===== config.mk =====
export PLATFORM = asap7
export DESIGN_NAME = leg_solver_flat
export DESIGN_NICKNAME = d
export VERILOG_FILES = /design/src/rtl/leg_solver_if.sv /design/src/rtl/leg_solver.sv /design/src/flat_wrapper.sv
export SDC_FILE = /design/constraint.sdc
export NUM_CORES = 1
export LEC_CHECK = 0
export BUFFER_PORTS_ARGS = -buffer_cell BUFx2_ASAP7_75t_R
export CAP_MARGIN = 10
export CORE_MARGIN = 1
export CORE_UTILIZATION = 60
export CORNER = BC
export DETAILED_ROUTE_END_ITERATION = 10
export PLACE_DENSITY = 0.78
export REMOVE_ABC_BUFFERS = 1
export SETUP_SLACK_MARGIN = 15.0
export SYNTH_ARGS = -nofsm -noshare
export SYNTH_HDL_FRONTEND = slang
export SYNTH_SLANG_ARGS = --single-unit

===== constraint.sdc =====
# times in ps, capacitances in fF
create_clock -name clk -period 400 [get_ports clk]
set_input_delay 100 -clock clk [delete_from_list [all_inputs] [get_ports clk]]
set_output_delay 100 -clock clk [all_outputs]
set_load 2 [all_outputs]

===== src/rtl/leg_solver_if.sv =====
// leg_solver_if: request/operand and result bus for the leg solver.
interface leg_solver_if #(
  parameter int unsigned W = 8
);
  logic         start;
  logic [W-1:0] r_in;
  logic [W-1:0] x_in;
  logic [W-1:0] y_out;
  logic         busy;
  logic         done;
  logic         err;

  modport master (output start, r_in, x_in, input y_out, busy, done, err);
  modport slave  (input start, r_in, x_in, output y_out, busy, done, err);
endinterface


===== src/rtl/leg_solver.sv =====
// leg_solver: y = floor(sqrt(r^2 - x^2)) using shift-add squaring followed by
// a bit-serial restoring square root; start/busy/done handshake.
module leg_solver #(
  parameter int unsigned W = 8
) (
  input  logic        clk,
  input  logic        rst,
  leg_solver_if.slave bus
);
  localparam int unsigned W2 = 2 * W;
  localparam int unsigned CW = (W > 1) ? $clog2(W) : 1;
  localparam int unsigned RW = W + 2;  // remainder never exceeds 2*root
  localparam int unsigned TW = W + 4;  // trial operands: remainder plus two new bits

  typedef enum logic [2:0] {IDLE, SQUARE, SUB, ROOT, DONE} state_t;

  state_t        state;
  logic [CW-1:0] step;
  logic [W2-1:0] r_mc, x_mc;   // shifting multiplicands
  logic [W-1:0]  r_mp, x_mp;   // shifting multipliers
  logic [W2-1:0] rsq, xsq;
  logic [W2-1:0] diff;
  logic [W-1:0]  root;
  logic [RW-1:0] rem;
  logic          neg;

  // Restoring-root trial for the next two diff bits
  logic [TW-1:0] trial_a;
  logic [TW-1:0] trial_b;
  logic          trial_ok;
  logic [W-1:0]  root_nxt;

  assign trial_a  = {rem, diff[W2-1 -: 2]};
  assign trial_b  = {2'b00, root, 2'b01};
  assign trial_ok = (trial_a >= trial_b);
  assign root_nxt = {root[W-2:0], trial_ok};

  // Control FSM and iterative datapath
  always_ff @(posedge clk) begin
    if (rst) begin
      state     <= IDLE;
      step      <= '0;
      r_mc      <= '0;
      x_mc      <= '0;
      r_mp      <= '0;
      x_mp      <= '0;
      rsq       <= '0;
      xsq       <= '0;
      diff      <= '0;
      root      <= '0;
      rem       <= '0;
      neg       <= 1'b0;
      bus.y_out <= '0;
      bus.busy  <= 1'b0;
      bus.done  <= 1'b0;
      bus.err   <= 1'b0;
    end else begin
      bus.done <= 1'b0;
      case (state)
        IDLE, DONE: begin
          if (bus.start) begin
            state    <= SQUARE;
            step     <= '0;
            bus.busy <= 1'b1;
            r_mc     <= W2'(bus.r_in);
            x_mc     <= W2'(bus.x_in);
            r_mp     <= bus.r_in;
            x_mp     <= bus.x_in;
            rsq      <= '0;
            xsq      <= '0;
          end else begin
            state <= IDLE;
          end
        end
        SQUARE: begin
          if (r_mp[0]) rsq <= rsq + r_mc;
          if (x_mp[0]) xsq <= xsq + x_mc;
          r_mc <= r_mc << 1;
          x_mc <= x_mc << 1;
          r_mp <= r_mp >> 1;
          x_mp <= x_mp >> 1;
          if (step == CW'(W - 1)) begin
            state <= SUB;
            step  <= '0;
          end else begin
            step <= step + CW'(1);
          end
        end
        SUB: begin
          if (rsq < xsq) begin
            neg  <= 1'b1;
            diff <= '0;
          end else begin
            neg  <= 1'b0;
            diff <= rsq - xsq;
          end
          rem   <= '0;
          root  <= '0;
          step  <= '0;
          state <= ROOT;
        end
        ROOT: begin
          if (trial_ok) rem <= RW'(trial_a - trial_b);
          else          rem <= RW'(trial_a);
          root <= root_nxt;
          diff <= diff << 2;
          if (step == CW'(W - 1)) begin
            state     <= DONE;
            step      <= '0;
            bus.busy  <= 1'b0;
            bus.done  <= 1'b1;
            bus.y_out <= root_nxt;
            bus.err   <= neg;
          end else begin
            step <= step + CW'(1);
          end
        end
        default: begin
          state    <= IDLE;
          step     <= '0;
          bus.busy <= 1'b0;
        end
      endcase
    end
  end
endmodule


===== src/flat_wrapper.sv =====
// flat-port wrapper written by rule: the top's interface ports become plain ports
module leg_solver_flat 
#(
  parameter int unsigned W = 8
)
  (clk, rst, bus_start, bus_r_in, bus_x_in, bus_y_out, bus_busy, bus_done, bus_err);
  leg_solver_if #(.W(W)) bus_i ();
  input  logic clk;
  input  logic rst;
  input wire logic [$bits(bus_i.start)-1:0] bus_start;
  input wire logic [$bits(bus_i.r_in)-1:0] bus_r_in;
  input wire logic [$bits(bus_i.x_in)-1:0] bus_x_in;
  output wire logic [$bits(bus_i.y_out)-1:0] bus_y_out;
  output wire logic [$bits(bus_i.busy)-1:0] bus_busy;
  output wire logic [$bits(bus_i.done)-1:0] bus_done;
  output wire logic [$bits(bus_i.err)-1:0] bus_err;
  assign bus_i.start = bus_start;
  assign bus_i.r_in = bus_r_in;
  assign bus_i.x_in = bus_x_in;
  assign bus_y_out = bus_i.y_out;
  assign bus_busy = bus_i.busy;
  assign bus_done = bus_i.done;
  assign bus_err = bus_i.err;
  leg_solver #(.W(W)) u_core (.clk(clk), .rst(rst), .bus(bus_i));
endmodule

===== asap7_excerpts/config.mk =====
# From asap7/config.mk (excerpt)
# A value set with ?= is a default, which the design's own settings replace.
export DONT_USE_CELLS          = *x1p*_ASAP7* *xp*_ASAP7*
export DONT_USE_CELLS          += SDF* ICG*
export PLACE_DENSITY ?= 0.60
export MIN_ROUTING_LAYER       ?= M2
export MIN_CLK_ROUTING_LAYER   ?= M4
export MAX_ROUTING_LAYER       ?= M7

===== asap7_excerpts/tech.lef =====
# From asap7/lef/asap7_tech_1x_201209.lef (excerpt)
LAYER M1
  TYPE ROUTING ;
  DIRECTION VERTICAL ;
  PITCH 0.036 ;
  WIDTH 0.018 ;
END M1
LAYER M2
  TYPE ROUTING ;
  DIRECTION HORIZONTAL ;
  WIDTH 0.018 ;
  PITCH 0.045 0.036 ;
END M2
LAYER M3
  TYPE ROUTING ;
  DIRECTION VERTICAL ;
  PITCH 0.036 ;
  WIDTH 0.018 ;
END M3
LAYER M4
  TYPE ROUTING ;
  DIRECTION HORIZONTAL ;
  PITCH 0.048 ;
  WIDTH 0.024 ;
END M4
LAYER M5
  TYPE ROUTING ;
  DIRECTION VERTICAL ;
  PITCH 0.048 ;
  WIDTH 0.024 ;
END M5
LAYER M6
  TYPE ROUTING ;
  DIRECTION HORIZONTAL ;
  PITCH 0.064 ;
  WIDTH 0.032 ;
END M6
LAYER M7
  TYPE ROUTING ;
  DIRECTION VERTICAL ;
  PITCH 0.064 ;
  WIDTH 0.032 ;
  TYPE ROUTING ;
  DIRECTION VERTICAL ;
END M7
# From asap7/lef/asap7sc7p5t_28_R_1x_220121a.lef (excerpt)
SITE asap7sc7p5t
  CLASS CORE ;
  SIZE 0.054 BY 0.270 ;
END asap7sc7p5t

===== asap7_excerpts/setRC.tcl =====
# From asap7/setRC.tcl (excerpt)
# kohm/um and fF/um, for estimates until the routed wires are extracted.
set_layer_rc -layer M2 -resistance 4.62311E-02 -capacitance 1.84542E-01
set_layer_rc -layer M3 -resistance 3.63251E-02 -capacitance 1.53955E-01
set_layer_rc -layer M4 -resistance 2.03083E-02 -capacitance 1.89434E-01
set_layer_rc -layer M5 -resistance 1.93005E-02 -capacitance 1.71593E-01
set_layer_rc -layer M6 -resistance 1.18619E-02 -capacitance 1.76146E-01
set_layer_rc -layer M7 -resistance 1.25311E-02 -capacitance 1.47030E-01
set_wire_rc -signal -resistance 3.23151E-02 -capacitance 1.73323E-01
set_wire_rc -clock -resistance 5.13971E-02 -capacitance 1.44549E-01

===== asap7_excerpts/cells.lib =====
/* An excerpt, not the whole library; the values are those that the flow read. Cells: for some kinds
   of gate, the type with the most instances after synthesis (run 1). It also covers part of the
   worst setup path after synthesis (run 1). Delay tables are given for some arcs of that path.
   Where several tables fit an arc's edges, the slowest sets its delay; tables that set no delay on
   this path are left out. Further tables are examples, with their first few index points only.
   Units and nominal conditions, the same in each file, are given once. Everything else is left out.
   */
/* asap7/lib/NLDM/asap7sc7p5t_AO_RVT_FF_nldm_211120.lib.gz */
library (asap7sc7p5t_AO_RVT_FF_nldm_211120) {
  delay_model : table_lookup;
  capacitive_load_unit (1,ff);
  leakage_power_unit : "1pW";
  time_unit : "1ps";
  voltage_unit : "1V";
  nom_temperature : 0;
  nom_voltage : 0.77;
  operating_conditions (PVT_0P77V_0C) {
    process : 1;
    temperature : 0;
    voltage : 0.77;
  }
  lu_table_template (delay_template_7x7_x1) {
    variable_1 : input_net_transition;
    variable_2 : total_output_net_capacitance;
  }
  cell (AOI21x1_ASAP7_75t_R) {
    area : 0.11664;
    pin (Y) {
      direction : output;
      function : "(!A1 * !B) + (!A2 * !B)";
      max_capacitance : 23.04;
      timing () {
        related_pin : "A2";
        timing_sense : negative_unate;
        timing_type : combinational;
        cell_rise (delay_template_7x7_x1) {
          index_1 ("5, 10, 20, 40, 80, 160, 320");
          index_2 ("0.36, 0.72, 1.44, 2.88, 5.76, 11.52, 23.04");
          values ( \
            "6.61904, 7.57595, 9.43794, 13.1391, 20.4504, 35.0378, 64.2007", \
            "7.76555, 8.77546, 10.6628, 14.3608, 21.6687, 36.3202, 65.4578", \
            "9.39493, 10.5845, 12.7651, 16.7629, 24.143, 38.7732, 67.8957", \
            "11.7534, 13.1869, 15.8286, 20.4805, 28.7235, 43.594, 72.5818", \
            "15.2158, 17.0023, 20.3459, 26.1667, 36.0269, 52.7429, 82.5106", \
            "20.6427, 22.9044, 27.1395, 34.3163, 46.5634, 66.3428, 100.886", \
            "29.273, 32.1719, 37.6842, 47.0505, 62.379, 87.3435, 128.041" \
          );
        }
      }
    }
    pin (A1) {
      direction : input;
      capacitance : 1.23979;
    }
    pin (A2) {
      direction : input;
      capacitance : 1.08977;
    }
    pin (B) {
      direction : input;
      capacitance : 1.24162;
    }
  }
}
/* asap7/lib/NLDM/asap7sc7p5t_INVBUF_RVT_FF_nldm_220122.lib.gz */
library (asap7sc7p5t_INVBUF_RVT_FF_nldm_211120) {
  cell (BUFx2_ASAP7_75t_R) {
    area : 0.0729;
    leakage_power () {
      value : 86.9786;
    }
    pin (Y) {
      direction : output;
      function : "A";
      max_capacitance : 92.16;
    }
    pin (A) {
      direction : input;
      capacitance : 0.577042;
    }
  }
  cell (INVx1_ASAP7_75t_R) {
    area : 0.04374;
    leakage_power () {
      value : 32.6162;
    }
    pin (Y) {
      direction : output;
      function : "!A";
      max_capacitance : 46.08;
    }
    pin (A) {
      direction : input;
      capacitance : 0.683716;
    }
  }
}
/* asap7/lib/NLDM/asap7sc7p5t_OA_RVT_FF_nldm_211120.lib.gz */
library (asap7sc7p5t_OA_RVT_FF_nldm_211120) {
  lu_table_template (delay_template_7x7_x1) {
    variable_1 : input_net_transition;
    variable_2 : total_output_net_capacitance;
  }
  cell (OA22x2_ASAP7_75t_R) {
    area : 0.1458;
    pin (Y) {
      direction : output;
      function : "(A1 * B1) + (A1 * B2) + (A2 * B1) + (A2 * B2)";
      max_capacitance : 92.16;
      timing () {
        related_pin : "B2";
        timing_sense : positive_unate;
        timing_type : combinational;
        when : "(A1 * A2 * !B1)";
        cell_fall (delay_template_7x7_x1) {
          index_1 ("5, 10, 20, 40, 80, 160, 320");
          index_2 ("1.44, 2.88, 5.76, 11.52, 23.04, 46.08, 92.16");
          values ( \
            "18.8351, 21.3422, 25.4954, 32.7595, 46.3786, 73.1656, 126.545", \
            "20.2294, 22.743, 26.9007, 34.1684, 47.8022, 74.5832, 127.969", \
            "23.4072, 25.9062, 30.0225, 37.2954, 50.924, 77.7088, 131.089", \
            "28.9126, 31.4856, 35.6695, 42.9398, 56.533, 83.3095, 136.689", \
            "36.6585, 39.354, 43.6581, 50.9578, 64.707, 91.553, 144.915", \
            "47.788, 50.757, 55.2714, 62.7908, 76.5743, 103.388, 157.066", \
            "64.0434, 67.3811, 72.4106, 80.2563, 94.0744, 120.772, 174.194" \
          );
        }
      }
    }
    pin (A1) {
      direction : input;
      capacitance : 0.610814;
    }
    pin (A2) {
      direction : input;
      capacitance : 0.649591;
    }
    pin (B1) {
      direction : input;
      capacitance : 0.563203;
    }
    pin (B2) {
      direction : input;
      capacitance : 0.618206;
    }
  }
}
/* asap7/lib/NLDM/asap7sc7p5t_SIMPLE_RVT_FF_nldm_211120.lib.gz */
library (asap7sc7p5t_SIMPLE_RVT_FF_nldm_250407) {
  power_lut_template (power_template_7x7) {
    variable_1 : input_transition_time;
    variable_2 : total_output_net_capacitance;
  }
  cell (AND2x2_ASAP7_75t_R) {
    area : 0.08748;
    cell_leakage_power : 91.3895;
    leakage_power () {
      value : 91.3895;
    }
    pin (Y) {
      direction : output;
      function : "(A * B)";
      max_capacitance : 92.16;
    }
    pin (A) {
      direction : input;
      capacitance : 0.565527;
    }
    pin (B) {
      direction : input;
      capacitance : 0.577011;
    }
  }
  cell (NAND2x1_ASAP7_75t_R) {
    area : 0.08748;
    cell_leakage_power : 73.0228;
    leakage_power () {
      value : 73.0228;
    }
    pin (Y) {
      direction : output;
      function : "(!A) + (!B)";
      max_capacitance : 46.08;
      internal_power () {
        related_pin : "B";
        rise_power (power_template_7x7) {
          index_1 ("5, 10");
          index_2 ("0.72, 1.44, 2.88");
          values ( \
            "0.258992, 0.283162, 0.305277", \
            "0.236216, 0.257186, 0.281577" \
          );
        }
      }
    }
    pin (A) {
      direction : input;
      capacitance : 1.07898;
    }
    pin (B) {
      direction : input;
      capacitance : 1.08055;
    }
  }
}
/* asap7/lib/NLDM/asap7sc7p5t_SEQ_RVT_FF_nldm_220123.lib */
library (asap7sc7p5t_SEQ_RVT_FF_nldm_220123) {
  power_lut_template (passive_power_template_7x1) {
    variable_1 : input_transition_time;
  }
  cell (DFFHQNx1_ASAP7_75t_R) {
    area : 0.2916;
    leakage_power () {
      value : 150.698;
    }
    pin (QN) {
      direction : output;
      function : "IQN";
      max_capacitance : 46.08;
    }
    pin (CLK) {
      direction : input;
      capacitance : 0.52201;
      internal_power () {
        when : "(!D * !QN)";
        fall_power (passive_power_template_7x1) {
          index_1 ("5, 10, 20");
          values ( \
            "0.729938, 0.724046, 0.718802" \
          );
        }
      }
    }
    pin (D) {
      direction : input;
      capacitance : 0.62135;
    }
    ff (IQN,IQNN) {
      clocked_on : "CLK";
      next_state : "!D";
    }
  }
}

Word level (Yosys, flattened, before mapping) --
Cells that the tools add are included.
Word-level totals: register bits after elaboration 132, input port bits 19, output and inout bits 11, logic and storage cells 78
Cells by class: add/sub/neg operators 5, order comparisons 2, eq/ne operators 10, mux-type cells 30, bitwise logic cells 2, reductions and logical operators 13
Operators with widths (number):
- case mux 16 bit (2 select lines) | 5
- two-way mux 16 bit | 6
- case mux 8 bit (2 select lines) | 3
- adder 16 bit | 2
- case mux 10 bit (2 select lines) | 1
- < comparator 16 bit | 1
- two-way mux 8 bit | 2
- subtractor 16 bit | 1
- >= comparator 12 x 10 -> 1 bit | 1
- two-way mux 3 bit | 4
- case mux 3 bit (4 select lines) | 1
- two-way mux 10 bit | 1
- subtractor 10 bit | 1
- AND reduction 3 bit | 3
- inequality test 2 x 1 -> 1 bit, second input constant | 4
- OR reduction 2 bit | 4
- == test 3 x 2 -> 1 bit, second input constant | 2
- == test 3 bit, second input constant | 2
- case mux 3 bit (2 select lines) | 1
- AND reduction 2 bit | 3
- two-way mux 1 bit | 5
- nonzero test 2 bit | 2
- adder 3 x 1 -> 3 bit, second input constant | 1
- == test 3 x 1 -> 1 bit, second input constant | 1
- other kinds (4) | 5

Longest topological paths before layout --
Gate-level depths: netlist (run 1).
word-level depth 4, gate-level depth with buffers 13, depth with buffers taken out 12

Worst setup path after synthesis (run 1) --
No wires, ideal clock.
path type flip-flop to flip-flop, from reg u_core.xsq[0], to reg u_core.diff[14], library setup time 14.8 ps, arrival 278.0 ps, path slack 107.3 ps, stages on the path, launching flop included 14, path buffers 1, clock period less this slack 292.7 ps, cell sequence DFFHQNx1 -> INVx1 -> NAND2x1 -> INVx1 -> FAx1 -> OR2x2 -> AO221x1 -> AND4x1 -> OR3x1 -> AOI221x1 -> OA31x2 -> BUFx6f -> OA22x2 -> AOI21x1
On the way: longest elaborated chain between the ends 3, elaborated cells between the ends (all ways) 4
RTL lines:
- start: declaration | RTL line leg_solver.sv:21 | logic [W2-1:0] rsq, xsq;
- start signal: assignment | RTL line leg_solver.sv:77 | if (x_mp[0]) xsq <= xsq + x_mc;
- subtractor 16 bit / < comparator 16 bit (equally long branches) | RTL line leg_solver.sv:95, leg_solver.sv:90
- two-way mux 16 bit * | RTL line leg_solver.sv:90 | if (rsq < xsq) begin
- case mux 16 bit (2 select lines) * | RTL line leg_solver.sv:59 | case (state)
- end signal: assignment | RTL line leg_solver.sv:95 | diff <= rsq - xsq;
- end signal: assignment | RTL line leg_solver.sv:106 | diff <= diff << 2;
- end: declaration | RTL line leg_solver.sv:22 | logic [W2-1:0] diff;
Every way passes the cells marked *; elsewhere a longest branch is shown, timed or not. A chain may end at the register's enable or synchronous reset.

Worst setup path in the final report (run 1) --
from reg u_core.xsq[0], to reg u_core.diff[9]
Same word-level chain as after synthesis.

Cells and area after synthesis (run 1), for the excerpt's cell types --
Instances and area:
- DFFHQNx1 | number 132, area of all instances 38.491 sq um
- INVx1 | number 80, area of all instances 3.499 sq um
- NAND2x1 | number 73, area of all instances 6.386 sq um
- BUFx2 | number 71, area of all instances 5.176 sq um
- AND2x2 | number 67, area of all instances 5.861 sq um
- AOI21x1 | number 26, area of all instances 3.033 sq um
- OA22x2 | number 15, area of all instances 2.187 sq um
- types not in the excerpt (36) | number 567, area of all instances 69.168 sq um
- total | number 1031, area of all instances 133.801 sq um

Worst setup path after synthesis (run 1), arc by arc --
No wires, ideal clock.
Launch: path type flip-flop to flip-flop, clock arrival at the launching flip-flop 0.0 ps
Arc by arc:
- DFFHQNx1 | arc CLK -> QN, transitions rise -> rise, input slew 0.0 ps, load 4.08 fF, arc delay 44.8 ps, arrival at the output 44.8 ps
- INVx1 | arc A -> Y, transitions rise -> fall, input slew 32.6 ps, load 1.69 fF, arc delay 12.9 ps, arrival at the output 57.6 ps
- NAND2x1 | arc B -> Y, transitions fall -> rise, input slew 15.8 ps, load 1.76 fF, arc delay 12.5 ps, arrival at the output 70.2 ps
- INVx1 | arc A -> Y, transitions rise -> fall, input slew 22.0 ps, load 1.65 fF, arc delay 11.1 ps, arrival at the output 81.3 ps
- FAx1 | arc CI -> CON, transitions fall -> rise, input slew 13.4 ps, load 2.16 fF, arc delay 23.7 ps, arrival at the output 104.9 ps
- OR2x2 | arc B -> Y, transitions rise -> rise, input slew 43.7 ps, load 0.57 fF, arc delay 20.7 ps, arrival at the output 125.6 ps
- AO221x1 | arc B1 -> Y, transitions rise -> rise, input slew 6.6 ps, load 1.83 fF, arc delay 21.2 ps, arrival at the output 146.8 ps
- AND4x1 | arc C -> Y, transitions rise -> rise, input slew 16.1 ps, load 0.60 fF, arc delay 22.4 ps, arrival at the output 169.2 ps
- OR3x1 | arc B -> Y, transitions rise -> rise, input slew 9.8 ps, load 2.04 fF, arc delay 15.6 ps, arrival at the output 184.8 ps
- AOI221x1 | arc B1 -> Y, transitions rise -> fall, input slew 14.5 ps, load 2.88 fF, arc delay 21.9 ps, arrival at the output 206.7 ps
- OA31x2 | arc A3 -> Y, transitions fall -> fall, input slew 37.1 ps, load 3.61 fF, arc delay 27.5 ps, arrival at the output 234.3 ps
- BUFx6f | arc A -> Y, transitions fall -> fall, input slew 15.1 ps, load 5.73 fF, arc delay 16.5 ps, arrival at the output 250.8 ps
- OA22x2 | arc B2 -> Y, transitions fall -> fall, input slew 8.5 ps, load 1.09 fF, arc delay 19.2 ps, arrival at the output 270.0 ps
- AOI21x1 | arc A2 -> Y, transitions fall -> rise, input slew 7.8 ps, load 0.62 fF, arc delay 8.0 ps, arrival at the output 278.0 ps
At the end point: arrival 278.0 ps, data required time 385.2 ps, path slack 107.3 ps

==> impl_metrics.toml, run 1 <==
[sta]
hold_slack_ps = 35.4
relSlewSlack = 0.514
rsz0062_at_grt = "no"
drv_slew = 0
clock_skew_ps = 6.81
hold_viol_final = 0
fin_crit_ps = 312
tightestPinTransition_ps = 155
fmax_mhz = 3200
tns_ps = 0
period_share = 0.780
setup_violations = 0

[synthesis]
yosysTopAreaCell = "DFFHQNx1"
syn_area_sq_um = 134
syn_inst = 1031
synth_cell_types = 43
yosysWarningCount = 1
syn_avg_cell_area_sq_um = 0.130
yosysTopAreaCellShare = 0.288
synth_area_leaders = "DFFHQNx1 29%, XNOR2x2 6.6%, NAND2x1 4.8%"
seq_area_frac_synth = 0.288
synth_seq_cells = 132

[worst_setup_path]
slowest_stage = "DFFHQNx1"
crit_chain = "INVx1, NAND2x1, INVx1, FAx1, OR2x2, AO221x1, AND4x1, OR3x1, AOI221x1, OA31x2, AO221x1, AOI21x1"
reg2reg_depth = 12
crit_type = "register to register"
cp_max_fo = 14
cp.arrival_ps = 363
end_kind = "register"
cp-start-kind = "register"
max_stage_delay_ps = 49
required_ps = 451

[cells_and_area]
diodes = 0
instances_no_fill = 1125
drive_gt1_frac = 0.417
area_delta_synth_final_pct = 4.84
final_nets = 1025

[place]
portBuffers = 29
dp_cells = 1093
gp_congestion = 0.580
dpl.hpwl_um = 1740

[drt]
drtIter0Drc = 189
vias = 8863
wl_per_cell_um = 2.12
drc = 0
wirelength_um = 2390
drtPass1Iterations = 4
detail-route-antenna-nets = 0
drt-vias-per-instance = 7.88

[clock_tree]
holdBufCountCts = 0
post_cts_resized = 0
cts_buffer_depth = 2
cts_tree = "done"
root_buffer = "BUFx4"
cts_buffers = 17
insertion_delay_ps = 65
htreeDepth = 4
cts_setup_buffers = 0
clk_pin_slew_worst_paths_ps = 16
clkSinkCount = 132

[hold_path]
hold_path.class = "register to register"
whs_path_depth = 1

[global_route]
grt_overflow_total = 0
grt_start_max_net_pins = 49
grt_pass1_vias = 8095
groute.usage.overall = 0.104
grt_pass1_wl_um = 3900

[power]
pwr-share-seq = 0.356
max-vdd-ir-drop_uv = 4310
p_per_area_nw_per_um2 = 12700
internal_power_uw = 1210
p_leak_uw = 0.0942
switching_share = 0.322
combPwrFrac = 0.310
power_switching_uw = 574
p_clk_frac = 0.334

[floorplanning]
std_cell_rows = 55
die_h_um = 16.9
coreArea_sq_um = 221
io_pins = 30
die_width_um = 16.9
die_area_sq_um = 287
start_util = 0.605

[flow_run]
cap_violations = 0

[status]
status = "finished clean"
## synth_stat cells
cell type / instances
AND2x2: 67
AND2x4: 1
AND3x1: 26
AND4x1: 6
AND5x1: 1
AO21x1: 53
AO221x1: 12
AO222x2: 1
AO22x1: 4
AO32x1: 17
AO33x2: 1
AOI211x1: 33
AOI21x1: 26
AOI221x1: 1
AOI22x1: 1
BUFx2: 71
BUFx3: 8
BUFx4f: 1
BUFx6f: 5
DFFHQNx1: 132
FAx1: 4
INVx1: 80
INVx2: 1
MAJx2: 40
NAND2x1: 73
NAND3x1: 4
NOR2x1: 28
NOR3x1: 3
OA211x2: 48
OA21x2: 50
OA221x2: 1
OA22x2: 15
OA31x2: 3
OA33x2: 1
OAI21x1: 16
OAI22x1: 28
OR2x2: 33
OR3x1: 37
OR4x1: 4
OR5x1: 1
XNOR2x1: 2
XNOR2x2: 55
XOR2x2: 37
## critical path: cells and delay by family, from the launching register on
family / cells / cell delay [ps]
AOI/OAI and AO/OA: 5 / 122
and+or+nand+nor: 4 / 76
DFF: 1 / 49
buffers and inverters: 2 / 26
adders and majority gates: 1 / 25
## registers in the layout, indices dropped and copies added, names as in the netlist
signal,cells
u_core.bus.y_out,8
u_core.state,3
u_core.rsq,16
u_core.neg,1
u_core.diff,16
u_core.r_mc,16
u_core.bus.err,1
u_core.x_mp,8
u_core.root,8
u_core.r_mp,8
u_core.x_mc,16
u_core.step,3
u_core.rem,10
u_core.bus.busy,1
u_core.bus.done,1
u_core.xsq,16
## layout make-up
type | instances | area (sq um)
Clock buffer | 21 | 4.55
Clock inverter | 11 | 2.45
Fill cell | 1129 | 81.1
Inverter | 81 | 3.56
Multi-Input combinational cell | 733 | 85.0
Sequential cell | 132 | 38.5
Tap cell | 110 | 3.21
Timing Repair Buffer | 37 | 2.99
## through the flow
step / area, sq um / power [uW] / util / setup WS (ps)
CTS: 140 / 1780 / 0.634 / 90.4
global route: 140 / 1820 / 0.634 / 78.7
global placement: 133 / 1190 / 0.602 / 68.8
finish: 140 / 1780 / 0.634 / 87.9
floorplan: 127 / 1130 / - / 0.955
detailed placement: 133 / 1200 / 0.602 / 65.6
## worst paths after layout
path | start | endpoint | slack, ps
setup / recovery | u_core.xsq[0] | u_core.diff[9] | 88
setup reg to reg | u_core.xsq[0] | u_core.diff[9] | 88
hold reg to reg | u_core.r_mp[4] | u_core.r_mp[3] | 35
hold / removal | u_core.r_mp[4] | u_core.r_mp[3] | 35
## power groups by stage
stage | sequential (uW) | clock [uW] | combinational, uW
3_5_place_dp | 649 | 0 | 549
4_1_cts | 633 | 598 | 551
6_report | 633 | 595 | 552
3_3_place_gp | 648 | 0 | 546
2_1_floorplan | 643 | 0 | 489
5_1_grt | 636 | 614 | 574
## per-layer routing
metal,GRT usage,vias up,wire (um)
M1,-,3519,-
M2,0.243,4928,956
M3,0.219,369,1220
M4,0.0198,47,163
M5,0.0219,0,45
M6,0,0,0
M7,0,-,0
## cell usage in the layout (no fill, tap or decap), drive strengths merged, types with 3 or more instances in the layout
| cell type | synthesis | layout |
|---|---|---|
| OA21 | 50 | 50 |
| AO221 | 12 | 12 |
| NOR2 | 28 | 28 |
| FA | 4 | 4 |
| OA31 | 3 | 3 |
| AOI21 | 26 | 26 |
| AND2 | 68 | 68 |
| MAJ | 40 | 40 |
| AND4 | 6 | 6 |
| AO32 | 17 | 17 |
| OR3 | 37 | 37 |
| OR2 | 33 | 33 |
| OR4 | 4 | 4 |
| AOI211 | 33 | 33 |
| AO22 | 4 | 4 |
| XNOR2 | 57 | 57 |
| DFFHQN | 132 | 132 |
| AO21 | 53 | 53 |
| CKINVDC | 0 | 6 |
| NOR3 | 3 | 3 |
| OAI21 | 16 | 16 |
| NAND2 | 73 | 73 |
| OAI22 | 28 | 28 |
| OA22 | 15 | 15 |
| XOR2 | 37 | 37 |
| INV | 81 | 86 |
| BUF | 85 | 58 |
| OA211 | 48 | 48 |
| NAND3 | 4 | 4 |
| AND3 | 26 | 26 |
## cell families after synthesis
group / after synthesis / share of synthesized area
xor+xnor: 94 / 0.113
flops: 132 / 0.288
compound gates: 311 / 0.286
fa+ha+maj: 44 / 0.0453
buf+inv: 166 / 0.0768
simple gates: 284 / 0.191
Power figures use the tool's default switching activity.
==> run 2: changes to the inputs <==
==> constraint.sdc (replaced) <==
# times in ps, capacitances in fF
create_clock -name clk -period 320 [get_ports clk]
set_input_delay 80 -clock clk [delete_from_list [all_inputs] [get_ports clk]]
set_output_delay 80 -clock clk [all_outputs]
set_load 2 [all_outputs]
==> run 2 against run 1 <==
Sequential cell count unchanged. Setup slack got worse by 61 ps. Wire length decreased by 0.17%. Via count about the same. Critical path depth unchanged. Design area increased by 0.27%. Largest cell class unchanged. Largest power group unchanged.
==> impl_metrics.toml, run 2 (synthesis results as in run 1) <==
[status]
status = "finished clean"

[worst_setup_path]
reg2reg_depth = 12
crit_chain = "INVx1, NAND2x1, INVx1, FAx1, OR2x2, AO221x1, AND4x1, OR3x1, AOI221x1, OA31x2, AO221x1, AOI21x1"
crit_start = "u_core.xsq[0]"
max_stage_delay_ps = 40
cp_max_fo = 14
required_ps = 372
ff2ff_setup_slack_ps = 27
worstReg2RegEnd = "u_core.diff[9]"
critPathCapture = "u_core.diff[9]"
end_kind = "register"
r2r-start = "u_core.xsq[0]"
crit_cells = 12
cp-start-kind = "register"
crit_type = "register to register"
cp.arrival_ps = 346
critical_path_buf_inv_count = 2
slowest_stage = "DFFHQNx1"
cp_top_family = "compound AO/OA/AOI/OAI gates"

[global_route]
grt_overflow_total = 0
grt_pass1_wl_um = 3930
grt_start_max_net_pins = 49
grt_pass1_vias = 8278
groute.usage.overall = 0.105

[clock_tree]
htreeDepth = 4
post_cts_resized = 0
insertion_delay_ps = 64
root_buffer = "BUFx4"
cts_buffers = 17
clkSinkCount = 132
cts_buffer_depth = 2
clk_pin_slew_worst_paths_ps = 12
cts_tree = "done"

[floorplanning]
io_pins = 30
die_width_um = 16.9
coreArea_sq_um = 221
start_util = 0.605
die_h_um = 16.9
die_area_sq_um = 287
std_cell_rows = 55

[sta]
fin_crit_ps = 293
relSlewSlack = 0.580
rsz0062_at_grt = "yes"
period_share = 0.917
clock_skew_ps = 4.86
final.setup.worst_slack_ps = 26.6
setup_violations = 0
hold_viol_final = 0
drv_slew = 0
tightestPinTransition_ps = 134
fmax_mhz = 3410
hold_slack_ps = 36.0

[cells_and_area]
final_cell_mix = "132 x DFFHQNx1, 80 x INVx1, 73 x NAND2x1, 67 x AND2x2, 55 x XNOR2x2"
final_core_util = 0.636
area_delta_synth_final_pct = 5.12
diodes = 0
final_nets = 1037
fill_cells = 1089
drive_gt1_frac = 0.424
final_common_cell = "DFFHQNx1"

[power]
power_uw = 2230
p_leak_uw = 0.0955
max-vdd-ir-drop_uv = 5830
p_per_area_nw_per_um2 = 15800

[hold_path]
hold_path.class = "register to register"
hp-start = "u_core.diff[1]"
whs_path_depth = 1

[drt]
wl_m4_um = 152
wirelength_um = 2380
detail-route-antenna-nets = 0
wl_per_cell_um = 2.09
drc = 0
drtIter0Drc = 262
m3WireLength_um = 1260
drt-vias-per-instance = 7.80
top_layer = "M5"
vias = 8867
drtPass1Iterations = 6
wl_m2_um = 937

[flow_run]
cap_violations = 0

[place]
portBuffers = 29
dpl.hpwl_um = 1770
gp_congestion = 0.574
dp_slack_ps = 25.4
[run 2: power by group]
| group | switching (uW) | internal [uW] |
|---|---|---|
| Sequential | 71.5 | 720 |
| Clock | 313 | 432 |
| Combinational | 334 | 359 |
[run 2: worst min-delay path by stage]
| stage | slack (ps) | endpoint |
|---|---|---|
| 4_1_cts | 34 | u_core.xsq[6] |
| 6_report | 36 | u_core.diff[1] |
| 3_5_place_dp | 36 | u_core.diff[1] |
| 3_3_place_gp | 36 | u_core.diff[1] |
| 5_1_grt | 34 | u_core.xsq[6] |
| 2_1_floorplan | 34 | u_core.diff[0] |
[run 2: routing by layer]
layer,up-vias,track usage
M1,3543,-
M2,4958,0.241
M3,337,0.224
M7,-,0
M5,0,0.0214
M4,29,0.0197
M6,0,0
[run 2: worst register-to-register path: stages, from the launching register on]
cell and delay [ps]:
DFFHQNx1 40, INVx1 11, NAND2x1 12, INVx1 11, FAx1 26, OR2x2 21
AO221x1 23, AND4x1 25, OR3x1 16, AOI221x1 23, OA31x2 34, AO221x1 32
AOI21x1 10
[run 2: what timing repair did]
item	CTS	global route
hold buffers	0	0
setup endpoints to repair	0	5
setup buffers	0	0
[run 2: through the flow]
stage                     instances  area [sq um]  setup TNS (ps)
final                          1137           141               0
after global routing           1137           141               0
after CTS                      1137           141               0
after detailed placement       1105           134               0
after global placement         1105           134               0
after floorplan                 946           127           -1841
[run 2: layout make-up]
class	count	area (sq um)	share of cell area
clock buffer	21	4.55	0.0323
clock inverter	11	1.84	0.0131
inverter	81	3.56	0.0253
multi-input combinational	733	85.0	0.605
sequential	132	38.5	0.274
tap	110	3.21	0.0228
timing repair buffer	49	3.98	0.0283
==> run 3: changes to the inputs <==
--- a/config.mk
+++ b/config.mk
@@ -10,6 +10,7 @@
 export CORE_MARGIN = 1
 export CORE_UTILIZATION = 60
 export CORNER = BC
+export CTS_BUF_LIST = BUFx8_ASAP7_75t_R BUFx16f_ASAP7_75t_R
 export DETAILED_ROUTE_END_ITERATION = 10
 export PLACE_DENSITY = 0.78
 export REMOVE_ABC_BUFFERS = 1
==> run 3 against run 2 <==
Critical path depth stayed put. Clock power rose by 22%. Combinational power rose by 1%. Wire length is 2.2% higher.
==> impl_metrics.toml, run 3 (synthesis results as in run 1) <==
[sta]
setup_violations = 0
rsz0062_at_grt = "no"
hold_slack_ps = 35.5
tns_ps = 0
drv_slew = 0
relSlewSlack = 0.577
period_share = 0.920
fmax_mhz = 3400
hold_viol_final = 0
fin_crit_ps = 295
tightestPinTransition_ps = 135
clock_skew_ps = 5.69

[clock_tree]
htreeDepth = 4
clkSinkCount = 132
cts_tree = "done"
holdBufCountCts = 0
insertion_delay_ps = 60
cts_buffers = 17
root_buffer = "BUFx8"
cts_buffer_depth = 2
post_cts_resized = 0
clk_pin_slew_worst_paths_ps = 13

[worst_setup_path]
crit_type = "register to register"
cp.arrival_ps = 337
cp_max_fo = 4
cp-start-kind = "register"
end_kind = "register"
required_ps = 363

[cells_and_area]
diodes = 0
final_nets = 1039
fin_area_sq_um = 142
final_cell_mix = "132 x DFFHQNx1, 81 x INVx1, 73 x NAND2x1, 67 x AND2x2, 55 x XNOR2x2"
area_delta_synth_final_pct = 6.47
drive_gt1_frac = 0.424
instances_no_fill = 1139
final_common_cell = "DFFHQNx1"

[global_route]
grt_start_max_net_pins = 49
grt_pass1_wl_um = 3960
grt_pass1_vias = 8278
groute.usage.overall = 0.106
grt_overflow_total = 0

[floorplanning]
die_h_um = 16.9
die_area_sq_um = 287
die_width_um = 16.9
std_cell_rows = 55
io_pins = 30
coreArea_sq_um = 221
start_util = 0.605

[flow_run]
cap_violations = 0

[power]
p_clk_frac = 0.379
power_uw = 2400
combPwrFrac = 0.291
p_leak_uw = 0.0973
power_switching_uw = 758
internal_power_uw = 1650
p_per_area_nw_per_um2 = 16900
max-vdd-ir-drop_uv = 6250
pwr-share-seq = 0.330
switching_share = 0.315

[drt]
drt-vias-per-instance = 7.83
wirelength_um = 2430
drtIter0Drc = 286
drc = 0
vias = 8916
drtPass1Iterations = 4
detail-route-antenna-nets = 0
wl_per_cell_um = 2.14

[place]
dp_cells = 1105
dpl.hpwl_um = 1770
place_area_sq_um = 134
gp_congestion = 0.574
portBuffers = 29

[status]
status = "finished clean"

[hold_path]
hold_path.class = "register to register"
## run 3: layout make-up
class / count / area (sq um)
multi-input cells: 734 / 85.2
clock inverters: 13 / 1.94
fillers: 1080 / 78.9
inverters: 81 / 3.56
well taps: 110 / 3.21
clock buffers: 19 / 5.95
flip-flops and latches: 132 / 38.5
repair buffers: 50 / 4.07
## run 3: worst max-delay path, stage by stage, from the launching register on
cell and delay, ps:
DFFHQNx1 40, INVx1 12, NAND2x1 13, INVx1 11, FAx1 26, OR2x2 21
AO221x1 23, AND4x1 24, OR3x1 16, AOI221x1 26, OA21x2 28, OR3x1 26
OAI22x1 12
## run 3: worst paths after layout
check                                    start              to  slack (ps)  depth (start not counted)
worst min register to register  u_core.r_mp[4]  u_core.r_mp[3]          36                          1
worst max-delay path             u_core.xsq[0]  u_core.diff[1]          25                         12
worst max register to register   u_core.xsq[0]  u_core.diff[1]          25                         12
worst min-delay path            u_core.r_mp[4]  u_core.r_mp[3]          36                          1
## run 3: through the flow
step,worst slack [ps],utilization
final,25.5,0.644
after detailed placement,25.4,0.607
after floorplan,-62.7,-
after global routing,16.0,0.644
after global placement,30.2,0.607
after CTS,21.9,0.642
## run 3: metal layers
layer  GRT usage  up-vias  wire (um)
M5        0.0208        2         36
M2         0.243     4951        941
M3         0.228      377       1290
M6             0        0          0
M7             0        -          0
M4        0.0180       36        165
M1             -     3550          -
## run 3: repair_timing
action                                  CTS  global route
endpoints found under the hold margin     0             0
setup buffers                             0             1
endpoints found under the setup margin    0             8
## run 3: power groups by stage
stage | clock (uW) | sequential (uW) | combinational [uW]
detailed placement | 0 | 811 | 690
floorplan | 0 | 804 | 611
CTS | 916 | 793 | 693
finish | 911 | 794 | 700
global placement | 0 | 811 | 685
global route | 937 | 797 | 725
